==> config.mk <==
export PLATFORM = asap7
export DESIGN_NAME = mem_stage_lsu
export DESIGN_NICKNAME = d
export VERILOG_FILES = /design/src/rtl/otter_mem_pkg.sv /design/src/rtl/lsu_align.sv /design/src/rtl/mem_stage_lsu.sv
export SDC_FILE = /design/constraint.sdc
export NUM_CORES = 1
export LEC_CHECK = 0
export BUFFER_PORTS_ARGS = -buffer_cell BUFx2_ASAP7_75t_R
export CORE_UTILIZATION = 45
export CORNER = BC
export CTS_CLUSTER_SIZE = 30
export DETAILED_ROUTE_END_ITERATION = 16
export HOLD_SLACK_MARGIN = 12.0
export PLACE_DENSITY_LB_ADDON = 0.08
export SLEW_MARGIN = 25
export SYNTH_ARGS = -nofsm -noshare
export SYNTH_HDL_FRONTEND = slang
export SYNTH_SLANG_ARGS = --single-unit
==> constraint.sdc <==
# times in ps, capacitances in fF
create_clock -name CLK -period 240 [get_ports CLK]
set_input_delay 72 -clock CLK [delete_from_list [all_inputs] [get_ports CLK]]
set_output_delay 72 -clock CLK [all_outputs]
set_load 1 [all_outputs]
==> src/rtl/otter_mem_pkg.sv <==
// Shared types and helpers for the OTTER MEM-stage load/store unit.
// Access sizes, FSM states, size decoding and the alignment rule.
package otter_mem_pkg;

   typedef enum logic [1:0] {
      SZ_BYTE = 2'b00,
      SZ_HALF = 2'b01,
      SZ_WORD = 2'b10
   } mem_size_t;

   typedef enum logic [1:0] {
      IDLE,
      BUSY,
      DONE
   } lsu_state_t;

   // The raw encoding 2'b11 behaves as a word access.
   function automatic mem_size_t decode_size(input logic [1:0] raw);
      mem_size_t sz;
      case (raw)
         2'b00:   sz = SZ_BYTE;
         2'b01:   sz = SZ_HALF;
         default: sz = SZ_WORD;
      endcase
      return sz;
   endfunction

   function automatic logic is_misaligned(input mem_size_t size, input logic [1:0] off);
      logic mis;
      case (size)
         SZ_HALF: mis = off[0];
         SZ_WORD: mis = (off != 2'b00);
         default: mis = 1'b0;
      endcase
      return mis;
   endfunction

endpackage

==> src/rtl/lsu_align.sv <==
// Combinational lane logic: store byte enables and replicated write data,
// plus load byte/half extraction with sign or zero extension.
module lsu_align
   import otter_mem_pkg::*;
(
   input  mem_size_t   st_size,
   input  logic [1:0]  st_off,
   input  logic [31:0] st_data,
   output logic [3:0]  st_be,
   output logic [31:0] st_wdata,
   input  mem_size_t   ld_size,
   input  logic [1:0]  ld_off,
   input  logic        ld_unsigned,
   input  logic [31:0] ld_rdata,
   output logic [31:0] ld_data
);

   logic [7:0]  byte_sel;
   logic [15:0] half_sel;

   // Sub-word offsets are masked to the access size so unaligned addresses fall back to aligned lanes.
   always_comb begin
      st_be    = 4'b1111;
      st_wdata = st_data;
      case (st_size)
         SZ_BYTE: begin
            st_be    = 4'b0001 << st_off;
            st_wdata = {4{st_data[7:0]}};
         end
         SZ_HALF: begin
            st_be    = 4'b0011 << {st_off[1], 1'b0};
            st_wdata = {2{st_data[15:0]}};
         end
         default: ;
      endcase
   end

   always_comb begin
      case (ld_off)
         2'b00:   byte_sel = ld_rdata[7:0];
         2'b01:   byte_sel = ld_rdata[15:8];
         2'b10:   byte_sel = ld_rdata[23:16];
         default: byte_sel = ld_rdata[31:24];
      endcase
      half_sel = ld_off[1] ? ld_rdata[31:16] : ld_rdata[15:0];
      ld_data  = ld_rdata;
      case (ld_size)
         SZ_BYTE: ld_data = ld_unsigned ? {24'b0, byte_sel} : {{24{byte_sel[7]}}, byte_sel};
         SZ_HALF: ld_data = ld_unsigned ? {16'b0, half_sel} : {{16{half_sel[15]}}, half_sel};
         default: ;
      endcase
   end

endmodule

==> src/rtl/mem_stage_lsu.sv <==
// OTTER MEM-stage load/store unit: one REQ/ACK bus transaction per load/store, stalling until done.
// Define LSU_MISALIGN_TRAP_EN to trap misaligned half/word accesses instead of forcing alignment.
module mem_stage_lsu
   import otter_mem_pkg::*;
#(
   parameter int ACK_TIMEOUT = 256
)(
   input  logic        CLK,
   input  logic        RST_N,
   input  logic        VALID_MEM,
   input  logic        MEM_READ_MEM,
   input  logic        MEM_WRITE_MEM,
   input  logic [1:0]  SIZE_MEM,
   input  logic        SIGN_MEM,
   input  logic [31:0] ALU_RESULT_MEM,
   input  logic [31:0] RS2_MEM,
   output logic        DBUS_REQ,
   output logic        DBUS_WE,
   output logic [31:0] DBUS_ADDR,
   output logic [3:0]  DBUS_BE,
   output logic [31:0] DBUS_WDATA,
   input  logic        DBUS_ACK,
   input  logic [31:0] DBUS_RDATA,
   output logic        STALL_MEM,
   output logic [31:0] LOAD_DATA_MEM,
   output logic        LOAD_VALID,
   output logic        BUS_ERR,
   output logic        MISALIGN_ERR
);

   localparam int CW = (ACK_TIMEOUT > 1) ? $clog2(ACK_TIMEOUT) : 1;

   lsu_state_t  state, state_d;
   mem_size_t   req_size, size_q;
   logic        access, misalign_now, timeout_hit, stall;
   logic [3:0]  st_be, be_q;
   logic [31:0] st_wdata, ld_data, addr_q, wdata_q, load_q;
   logic [1:0]  off_q;
   logic        we_q, is_load_q, sign_q, err_q, mis_q;
   logic [CW-1:0] cnt;

   assign access   = VALID_MEM & (MEM_READ_MEM | MEM_WRITE_MEM);
   assign req_size = decode_size(SIZE_MEM);

`ifdef LSU_MISALIGN_TRAP_EN
   assign misalign_now = is_misaligned(req_size, ALU_RESULT_MEM[1:0]);
`else
   assign misalign_now = 1'b0;
`endif

   assign timeout_hit = (ACK_TIMEOUT != 0) && (cnt == CW'(ACK_TIMEOUT - 1));

   lsu_align u_align (
      .st_size     (req_size),
      .st_off      (ALU_RESULT_MEM[1:0]),
      .st_data     (RS2_MEM),
      .st_be       (st_be),
      .st_wdata    (st_wdata),
      .ld_size     (size_q),
      .ld_off      (off_q),
      .ld_unsigned (sign_q),
      .ld_rdata    (DBUS_RDATA),
      .ld_data     (ld_data)
   );

   always_comb begin
      state_d = state;
      stall   = 1'b0;
      case (state)
         IDLE: if (access) begin
            stall   = 1'b1;
            state_d = misalign_now ? DONE : BUSY;
         end
         BUSY: begin
            stall = 1'b1;
            if (DBUS_ACK || timeout_hit) state_d = DONE;
         end
         DONE:    state_d = IDLE;
         default: state_d = IDLE;
      endcase
   end

   // A store wins when READ and WRITE are both set; the request is frozen at IDLE exit.
   always_ff @(posedge CLK or negedge RST_N) begin
      if (!RST_N) begin
         state     <= IDLE;
         addr_q    <= '0;
         be_q      <= '0;
         wdata_q   <= '0;
         we_q      <= 1'b0;
         is_load_q <= 1'b0;
         size_q    <= SZ_BYTE;
         off_q     <= '0;
         sign_q    <= 1'b0;
         err_q     <= 1'b0;
         mis_q     <= 1'b0;
         cnt       <= '0;
         load_q    <= '0;
      end else begin
         state <= state_d;
         if (state == IDLE && access) begin
            addr_q    <= {ALU_RESULT_MEM[31:2], 2'b00};
            be_q      <= st_be;
            wdata_q   <= st_wdata;
            we_q      <= MEM_WRITE_MEM;
            is_load_q <= ~MEM_WRITE_MEM;
            size_q    <= req_size;
            off_q     <= ALU_RESULT_MEM[1:0];
            sign_q    <= SIGN_MEM;
            mis_q     <= misalign_now;
            err_q     <= 1'b0;
            cnt       <= '0;
         end
         if (state == BUSY) begin
            if (DBUS_ACK) begin
               if (is_load_q) load_q <= ld_data;
            end else if (timeout_hit) begin
               err_q <= 1'b1;
            end else begin
               cnt <= cnt + 1'b1;
            end
         end
      end
   end

   // Reset gating keeps the combinational IDLE stall low while the unit is held in reset.
   assign STALL_MEM     = stall & RST_N;
   assign DBUS_REQ      = (state == BUSY);
   assign DBUS_WE       = we_q;
   assign DBUS_ADDR     = addr_q;
   assign DBUS_BE       = be_q;
   assign DBUS_WDATA    = wdata_q;
   assign LOAD_VALID    = (state == DONE) & is_load_q & ~err_q & ~mis_q;
   assign BUS_ERR       = (state == DONE) & err_q;
   assign MISALIGN_ERR  = (state == DONE) & mis_q;
   assign LOAD_DATA_MEM = ((state == DONE) && err_q) ? 32'h0 : load_q;

endmodule

==> flow_summary.yaml, run 1 <==
clock_network:
  numCtsBuffers: 17
  cts.reportedPaths.clkPinSlew_ps: 12
  cts_tree: "done"
  h-tree-depth: 4
  clock-sinks: 116
  cts_buffer_depth: 2
  clock_latency_ps: 61
  clock-root-buffer: "BUFx4"
floorplanning:
  die-height_um: 16.3
  start_util_pct: 46.0
  placementRows: 52
  dieArea_sq_um: 266
  coreArea_sq_um: 200
  die_w_um: 16.3
  ios: 211
hold_path:
  hold_path_class: "in2async"
power_and_ir_drop:
  pwr-share-comb_pct: 46.0
  ir_worst_vdd_v: 0.00916
  p_switching_uw: 1450
  leakagePower_uw: 0.0620
  clkPwrFrac_pct: 20.2
  power_uw: 4300
  power_density_nw_per_um2: 35600
  p_seq_share_pct: 33.8
  intPower_uw: 2850
  swShare_pct: 33.6
grt:
  grt_pass1_wl_um: 3470
  grt_start_max_net_pins: 117
  grtUsageTotal_pct: 10.3
  grt_pass1_vias: 6847
  grt_overflow_total: 0
detailed_routing:
  routed_wirelength_um: 2250
  drt-vias-per-instance: 6.69
  routedWlPerCell_um: 2.02
  firstDrtPassIters: 4
  drc: 0
  vias: 7439
  drtIter0Drc: 246
  ant_nets: 0
worst_setup_path:
  worst-endpoint-arrival_ps: 198
  crit_path_end_kind: "primary output"
  r2r-start: "state[0]"
  startpoint: "state[0]"
  path_max_fanout: 6
  start_kind: "register"
  crit_type: "reg2out"
  crit_required_ps: 168
final_layout:
  antenna_cells: 0
  layout_common_cells: "BUFx2, DFFASRHQNx1, TIEHIx1, INVx1, AO21x1"
  final_cells: 1112
  final_common_cell: "BUFx2"
  drive_gt1_share_pct: 39.8
  layout.nets: 1100
  areaGrowthSynthToFinish_pct: 31.1
synth:
  synthCells: 673
  yosysWarnings: 1
  syn_avg_cell_area_sq_um: 0.137
  synth.area.top_cells: "DFFASRHQNx1, AO21x1, OA21x2"
  synthDistinctLibCells: 29
  seq_area_frac_synth_pct: 47.8
  synth_area_sq_um: 92.0
  synth-seq-cells: 116
  yosys.area.top_type: "DFFASRHQNx1"
  synth.top_cell.area_share_pct: 47.8
timing:
  hold_violations: 0
  fmax_mhz: 3710
  drv_slew: 0
  clock_skew_ps: 3.84
  rsz0062_at_grt: "true"
  period_needed_ps: 270
  tightest_slew_ps: 112
  fin_setup_tns_ps: -896
  relSlewSlack_pct: 65.0
  finalSetupViolations: 36
  min_period_over_period_pct: 112
  setup_ws_ps: -29.6
status:
  violations: "setup timing"
  run_status: "finished with violations"
placement:
  place.port_buffers: 207
  dp_cells: 1076
  dp_hpwl_um: 1660
  globalplace.congestion: 0.574
job:
  maxCapViolations: 0
-- what timing repair did --
action,4_1_cts,5_1_grt
setup endpoints to repair,35,35
gates resized for setup,24,1
gates cloned,1,0
hold buffers,0,0
setup buffers,0,2
pin swaps,1,1
-- power by group through the flow --
stage | logic [uW] | clock network (uW) | registers [uW]
after CTS | 1980 | 879 | 1460
after global routing | 2080 | 903 | 1470
after detailed placement | 1950 | 0 | 1460
final | 1980 | 869 | 1450
after floorplan | 1430 | 0 | 1430
after global placement | 1950 | 0 | 1460
-- metal layers --
metal | part of all wire (%) | wire [um] | global-route usage, %
M3 | 47 | 1060 | 19.8
M7 | 0 | 0 | 0
M4 | 12 | 261 | 4.34
M2 | 36 | 801 | 22.9
M5 | 5.3 | 120 | 3.66
M6 | 0 | 0 | 0
-- final cells by class --
cell class                 count  area (sq um)
timing repair buffer         238          19.0
sequential                   116          44.0
inverter                      89          3.91
multi-input combinational    414          40.3
clock buffer                  26          4.81
clock inverter                 6         0.467
tap                          104          3.03
fill                        1193          79.5
tie                          119          5.21
-- sequential cells by signal, indices dropped and copies added (netlist names) --
signal	count
off_q	2
DBUS_WDATA	32
is_load_q	1
cnt	8
load_q	32
state	2
DBUS_BE	4
err_q	1
DBUS_WE	1
DBUS_ADDR	30
sign_q	1
size_q	2
-- critical path, stage by stage, from the launching register on --
cell         delay [ps]
DFFASRHQNx1          55
OA211x2              38
AND2x4               15
OA21x2               16
BUFx3                12
-- logic make-up (layout without fill, tap and decap cells) --
group                  count (synthesis)  count (layout)  synth area share [%]
flip-flops                           116             116                  47.8
buffers and inverters                141             359                  8.73
other                                  2             119                0.0951
AO/OA/AOI/OAI                        202             202                  22.9
AND/OR/NAND/NOR                      212             212                  20.5
-- worst paths after layout --
check,end,slack (ps),depth (start not counted)
max,STALL_MEM,-30,4
min,DBUS_WDATA[28],24,2
max reg2reg,DBUS_WDATA[18],26,5
min reg2reg,DBUS_WDATA[21],40,1
max in group asynchronous,load_q[4],135,3
min in group CLK,DBUS_ADDR[2],26,2
-- stage by stage --
stage	area (sq um)	setup WS, ps	hold slack, ps	util, %
detailed placement	114	13.5	39.4	57.0
floorplan	97.2	1.79	38.0	-
finish	121	-29.6	24.3	60.3
global route	121	-36.9	21.3	60.3
global placement	114	14.6	39.4	57.0
CTS	120	-32.7	23.8	60.0
-- Yosys cell counts --
cell,number
OA211x2,38
AND2x2,29
BUFx2,45
OA22x2,1
NOR2x1,39
OR4x1,2
TIELOx1,1
OR2x2,2
AO32x1,11
AND4x1,1
OR4x2,1
OAI22x1,1
BUFx6f,4
OAI21x1,3
AO221x1,8
BUFx3,3
OA21x2,53
NAND3x2,1
TIEHIx1,1
AO21x1,70
OR3x1,24
INVx1,88
AND3x1,51
NAND2x1,60
OR5x1,1
INVx2,1
AOI21x1,17
AND3x2,1
DFFASRHQNx1,116
Note: power is estimated with default switching activity, not from simulation.
==> run 2, diff against run 1 <==
--- a/config.mk
+++ b/config.mk
@@ -6,13 +6,13 @@
 export NUM_CORES = 1
 export LEC_CHECK = 0
 export BUFFER_PORTS_ARGS = -buffer_cell BUFx2_ASAP7_75t_R
-export CORE_UTILIZATION = 45
+export CORE_UTILIZATION = 58
 export CORNER = BC
 export CTS_CLUSTER_SIZE = 30
 export DETAILED_ROUTE_END_ITERATION = 16
 export HOLD_SLACK_MARGIN = 12.0
 export PLACE_DENSITY_LB_ADDON = 0.08
-export SLEW_MARGIN = 25
+export SLEW_MARGIN = 5
 export SYNTH_ARGS = -nofsm -noshare
 export SYNTH_HDL_FRONTEND = slang
 export SYNTH_SLANG_ARGS = --single-unit
==> constraint.sdc (replaced) <==
# times in ps, capacitances in fF
create_clock -name CLK -period 340 [get_ports CLK]
set_input_delay 102 -clock CLK [delete_from_list [all_inputs] [get_ports CLK]]
set_output_delay 102 -clock CLK [all_outputs]
set_load 1 [all_outputs]
==> flow_summary.yaml, run 2 (synthesized netlist as in run 1, its figures left out) <==
timing:
  clock_skew_ps: 3.69
  min_period_over_period_pct: 96.6
  hold_violations: 0
  whs_ps: 39.6
  fmax_mhz: 3040
  rsz0062_at_grt: "false"
  drv_slew: 0
  fin_setup_tns_ps: 0
  period_needed_ps: 329
  relSlewSlack_pct: 3.94
  finalSetupViolations: 0
  tightest_slew_ps: 307
grt:
  grtUsageTotal_pct: 12.5
  grt_pass1_wl_um: 3450
  grt_start_max_net_pins: 117
  grt_overflow_total: 0
  grt_pass1_vias: 7123
worst_setup_path:
  crit_required_ps: 238
  worst-endpoint-arrival_ps: 227
  crit_type: "reg2out"
  start_kind: "register"
  r2r_cells: 5
  crit_path_end_kind: "primary output"
  path_max_fanout: 26
power_and_ir_drop:
  p_switching_uw: 1040
  pwr-share-comb_pct: 44.4
  swShare_pct: 34.5
  clkPwrFrac_pct: 20.7
  power_density_nw_per_um2: 25600
  intPower_uw: 1970
  power_uw: 3000
  ir_worst_vdd_v: 0.00672
  leakagePower_uw: 0.0584
  p_seq_share_pct: 34.9
placement:
  dp_hpwl_um: 1610
  placed_area_sq_um: 112
  place.port_buffers: 207
  globalplace.congestion: 0.580
final_layout:
  final_common_cell: "BUFx2"
  layout.nets: 1079
  antenna_cells: 0
  final_area_sq_um: 117
  drive_gt1_share_pct: 38.3
  layout_common_cells: "BUFx2, DFFASRHQNx1, TIEHIx1, INVx1, AO21x1"
  areaGrowthSynthToFinish_pct: 27.4
clock_network:
  clock_latency_ps: 61
  cts_buffer_depth: 2
  clock-sinks: 116
  numCtsBuffers: 17
  clock-root-buffer: "BUFx4"
  h-tree-depth: 4
  cts_tree: "done"
  cts.reportedPaths.clkPinSlew_ps: 11
  postCtsSetupBuffers: 0
floorplanning:
  die-height_um: 14.6
  ios: 211
  dieArea_sq_um: 213
  coreArea_sq_um: 156
  start_util_pct: 59.1
  placementRows: 46
  die_w_um: 14.6
hold_path:
  hold_path_class: "reg2reg"
  whs_path_depth: 1
status:
  run_status: "finished clean"
detailed_routing:
  firstDrtPassIters: 4
  routed_wirelength_um: 2160
  ant_nets: 0
  drt-vias-per-instance: 6.99
  drc: 0
  drtIter0Drc: 242
  vias: 7539
  routedWlPerCell_um: 2.00
job:
  maxCapViolations: 0
[run 2: cell count changes in the layout (fill, tap and decap cells not counted), moves of 2 or more]
cell    previous run  this run
BUFx8              3         1
BUFx2            198       208
NOR2x2             2         0
NOR2x1            37        39
INVx5              0         3
BUFx6f            10         3
BUFx3             30         7
[run 2: timing repair]
| item | in CTS | in global routing |
|---|---|---|
| endpoints found under the setup margin | 0 | 12 |
| resized for setup | 0 | 1 |
| hold endpoints to repair | 0 | 0 |
| hold buffers | 0 | 0 |
[run 2: power groups by stage]
stage          sequential [uW]  clock [uW]  combinational (uW)
6_report                  1050         620                1330
5_1_grt                   1060         640                1400
4_1_cts                   1050         623                1330
3_5_place_dp              1060           0                1320
3_3_place_gp              1050           0                1310
2_1_floorplan             1010           0                1010
[run 2: per-layer routing]
metal / wire length [um] / track usage, % / vias up
M4: 266 / 4.66 / 139
M7: 0 / 0 / -
M6: 0 / 0 / 0
M3: 1090 / 25.5 / 625
M1: - / - / 2738
M5: 118 / 4.77 / 0
M2: 689 / 26.4 / 4037
[run 2: area by class of cell]
type                    instances  area (sq um)
clock buffers                  23          4.55
clock inverters                 9         0.773
fillers                       812          38.4
inverters                      89          3.91
multi-input cells             414          40.0
flip-flops and latches        116          44.0
well taps                      92          2.68
tie cells                     119          5.21
repair buffers                217          16.1
[run 2: stage by stage]
step | setup WS, ps | utilization [%] | instances
finish | 11.4 | 75.3 | 1079
global route | 6.80 | 75.3 | 1079
global placement | 47.8 | 71.9 | 1047
floorplan | 26.1 | - | 790
detailed placement | 46.2 | 71.9 | 1047
CTS | 3.46 | 75.3 | 1079
[run 2: worst paths after layout]
| path | startpoint | endpoint | slack, ps |
|---|---|---|---|
| worst max-delay path | state[1] | LOAD_DATA_MEM[12] | 11 |
| worst min-delay path | DBUS_WDATA[22] | DBUS_WDATA[22] | 40 |
| worst max register to register | off_q[0] | load_q[22] | 97 |
| worst min register to register | DBUS_WDATA[22] | DBUS_WDATA[22] | 40 |
| max in group asynchronous | RST_N | load_q[4] | 181 |
| min in group asynchronous | RST_N | DBUS_WDATA[29] | 52 |
[run 2: critical path, cell delays in order (launching register included)]
cell and delay [ps]:
DFFASRHQNx1 46, INVx2 14, AND3x2 35, BUFx6f 28, NOR2x1 14, BUFx2 16
==> run 3, diff against run 2 <==
--- a/config.mk
+++ b/config.mk
@@ -6,8 +6,9 @@
 export NUM_CORES = 1
 export LEC_CHECK = 0
 export BUFFER_PORTS_ARGS = -buffer_cell BUFx2_ASAP7_75t_R
-export CORE_UTILIZATION = 58
+export CORE_UTILIZATION = 53
 export CORNER = BC
+export CTS_CLUSTER_DIAMETER = 40
 export CTS_CLUSTER_SIZE = 30
 export DETAILED_ROUTE_END_ITERATION = 16
 export HOLD_SLACK_MARGIN = 12.0
==> constraint.sdc (replaced) <==
# times in ps, capacitances in fF
create_clock -name CLK -period 370 [get_ports CLK]
set_input_delay 111 -clock CLK [delete_from_list [all_inputs] [get_ports CLK]]
set_output_delay 111 -clock CLK [all_outputs]
set_load 1 [all_outputs]
==> flow_summary.yaml, run 3 (synthesized netlist as in run 1, its figures left out) <==
status:
  run_status: "finished clean"
worst_setup_path:
  path_max_fanout: 27
  worst-endpoint-arrival_ps: 236
  slowest_stage: "DFFASRHQNx1"
  path_delay_family: "buffers and inverters"
  path_depth: 5
  r2r-start: "off_q[0]"
  crit_type: "reg2out"
  path_cells: "INVx2, AND3x1, BUFx6f, NOR2x1, BUFx2"
  r2r_end: "load_q[19]"
  r2r_cells: 5
  r2r_slack_ps: 124
  cpPeakStageDelay_ps: 46
  crit_required_ps: 259
  crit_buf_inv: 3
  crit_path_end_kind: "primary output"
  start_kind: "register"
hold_path:
  whs_path_depth: 1
  whs_endpoint: "DBUS_WDATA[18]"
  hp-start: "DBUS_WDATA[18]"
  hold_path_class: "reg2reg"
final_layout:
  layout_common_cells: "BUFx2, DFFASRHQNx1, TIEHIx1, INVx1, AO21x1"
  layout.nets: 1079
  areaGrowthSynthToFinish_pct: 27.5
  drive_gt1_share_pct: 37.9
  fillers: 929
  antenna_cells: 0
  final_common_cell: "BUFx2"
  final_core_util_pct: 69.0
timing:
  tightest_slew_ps: 195
  fmax_mhz: 2880
  finalSetupViolations: 0
  relSlewSlack_pct: 39.2
  min_period_over_period_pct: 93.7
  period_needed_ps: 347
  fin_setup_tns_ps: 0
  rsz0062_at_grt: "false"
  clock_skew_ps: 3.56
  hold_violations: 0
  drv_slew: 0
  whs_ps: 39.5
power_and_ir_drop:
  p_seq_share_pct: 34.8
  pwr-share-comb_pct: 44.3
  ir_worst_vdd_v: 0.00621
  leakagePower_uw: 0.0585
  intPower_uw: 1840
  p_switching_uw: 923
  clkPwrFrac_pct: 20.9
  swShare_pct: 33.4
  power_density_nw_per_um2: 23500
clock_network:
  cts_resized: 0
  clock_latency_ps: 61
  cts_tree: "done"
  cts_hold_buf: 0
  postCtsSetupBuffers: 0
  numCtsBuffers: 17
  h-tree-depth: 4
  cts_buffer_depth: 2
  clock-root-buffer: "BUFx4"
  clock-sinks: 116
  cts.reportedPaths.clkPinSlew_ps: 10
floorplanning:
  ios: 211
  die-height_um: 15.2
  coreArea_sq_um: 170
  placementRows: 48
  die_w_um: 15.2
  start_util_pct: 54.1
  dieArea_sq_um: 230
placement:
  dp_hpwl_um: 1650
  place.port_buffers: 207
  globalplace.congestion: 0.605
grt:
  grt_overflow_total: 0
  gr-usage-m2_pct: 24.0
  grt_use_m4_pct: 5.19
  grtUsageTotal_pct: 11.6
  grt_pass1_wl_um: 3410
  grt_use_m3_pct: 23.0
  grt_pass1_vias: 7112
  gr-max-usage-layer: "M2"
  grt_start_max_net_pins: 117
detailed_routing:
  drt-vias-per-instance: 6.97
  vias: 7523
  firstDrtPassIters: 4
  routedWlPerCell_um: 2.04
  ant_nets: 0
  routed_wirelength_um: 2210
  drc: 0
  drtIter0Drc: 202
job:
  maxCapViolations: 0
[run 3: changes by cell type in the layout (fill, tap and decap cells not counted), sizes merged]
cell,delta
BUF,+4
INV,-8
[run 3: cell type report]
type	count	area, sq um	share of cell area (%)
inverters	89	3.91	3.33
multi-input cells	414	40.0	34.1
tie cells	119	5.21	4.44
well taps	96	2.80	2.39
clock buffers	27	5.21	4.44
repair buffers	217	16.1	13.8
clock inverters	1	0.0875	0.0746
flip-flops and latches	116	44.0	37.5
[run 3: power groups by stage]
stage | clock (uW) | sequential, uW | combinational [uW]
after floorplan | 0 | 931 | 925
after global placement | 0 | 967 | 1210
after detailed placement | 0 | 970 | 1220
after CTS | 581 | 961 | 1220
after global routing | 596 | 974 | 1280
final | 577 | 961 | 1220
[run 3: worst max-delay path by stage]
stage	startpoint	to	slack, ps
floorplan	VALID_MEM	STALL_MEM	38
global placement	VALID_MEM	STALL_MEM	58
detailed placement	VALID_MEM	STALL_MEM	58
CTS	state[1]	LOAD_DATA_MEM[15]	26
global route	state[1]	LOAD_DATA_MEM[11]	16
finish	state[1]	LOAD_DATA_MEM[9]	23
[run 3: metal layers]
metal | wire length [um] | vias up
M3 | 1060 | 656
M2 | 706 | 3995
M1 | - | 2733
M7 | 0 | -
M4 | 302 | 139
M6 | 0 | 0
M5 | 134 | 0
[run 3: stage by stage]
stage	total power [uW]	std cells	worst slack, ps	area (sq um)
2_1_floorplan	1860	790	38.1	97.1
3_3_place_gp	2170	1051	57.9	112
3_5_place_dp	2190	1051	57.5	112
4_1_cts	2770	1079	26.4	117
5_1_grt	2850	1079	15.8	117
6_report	2760	1079	23.2	117
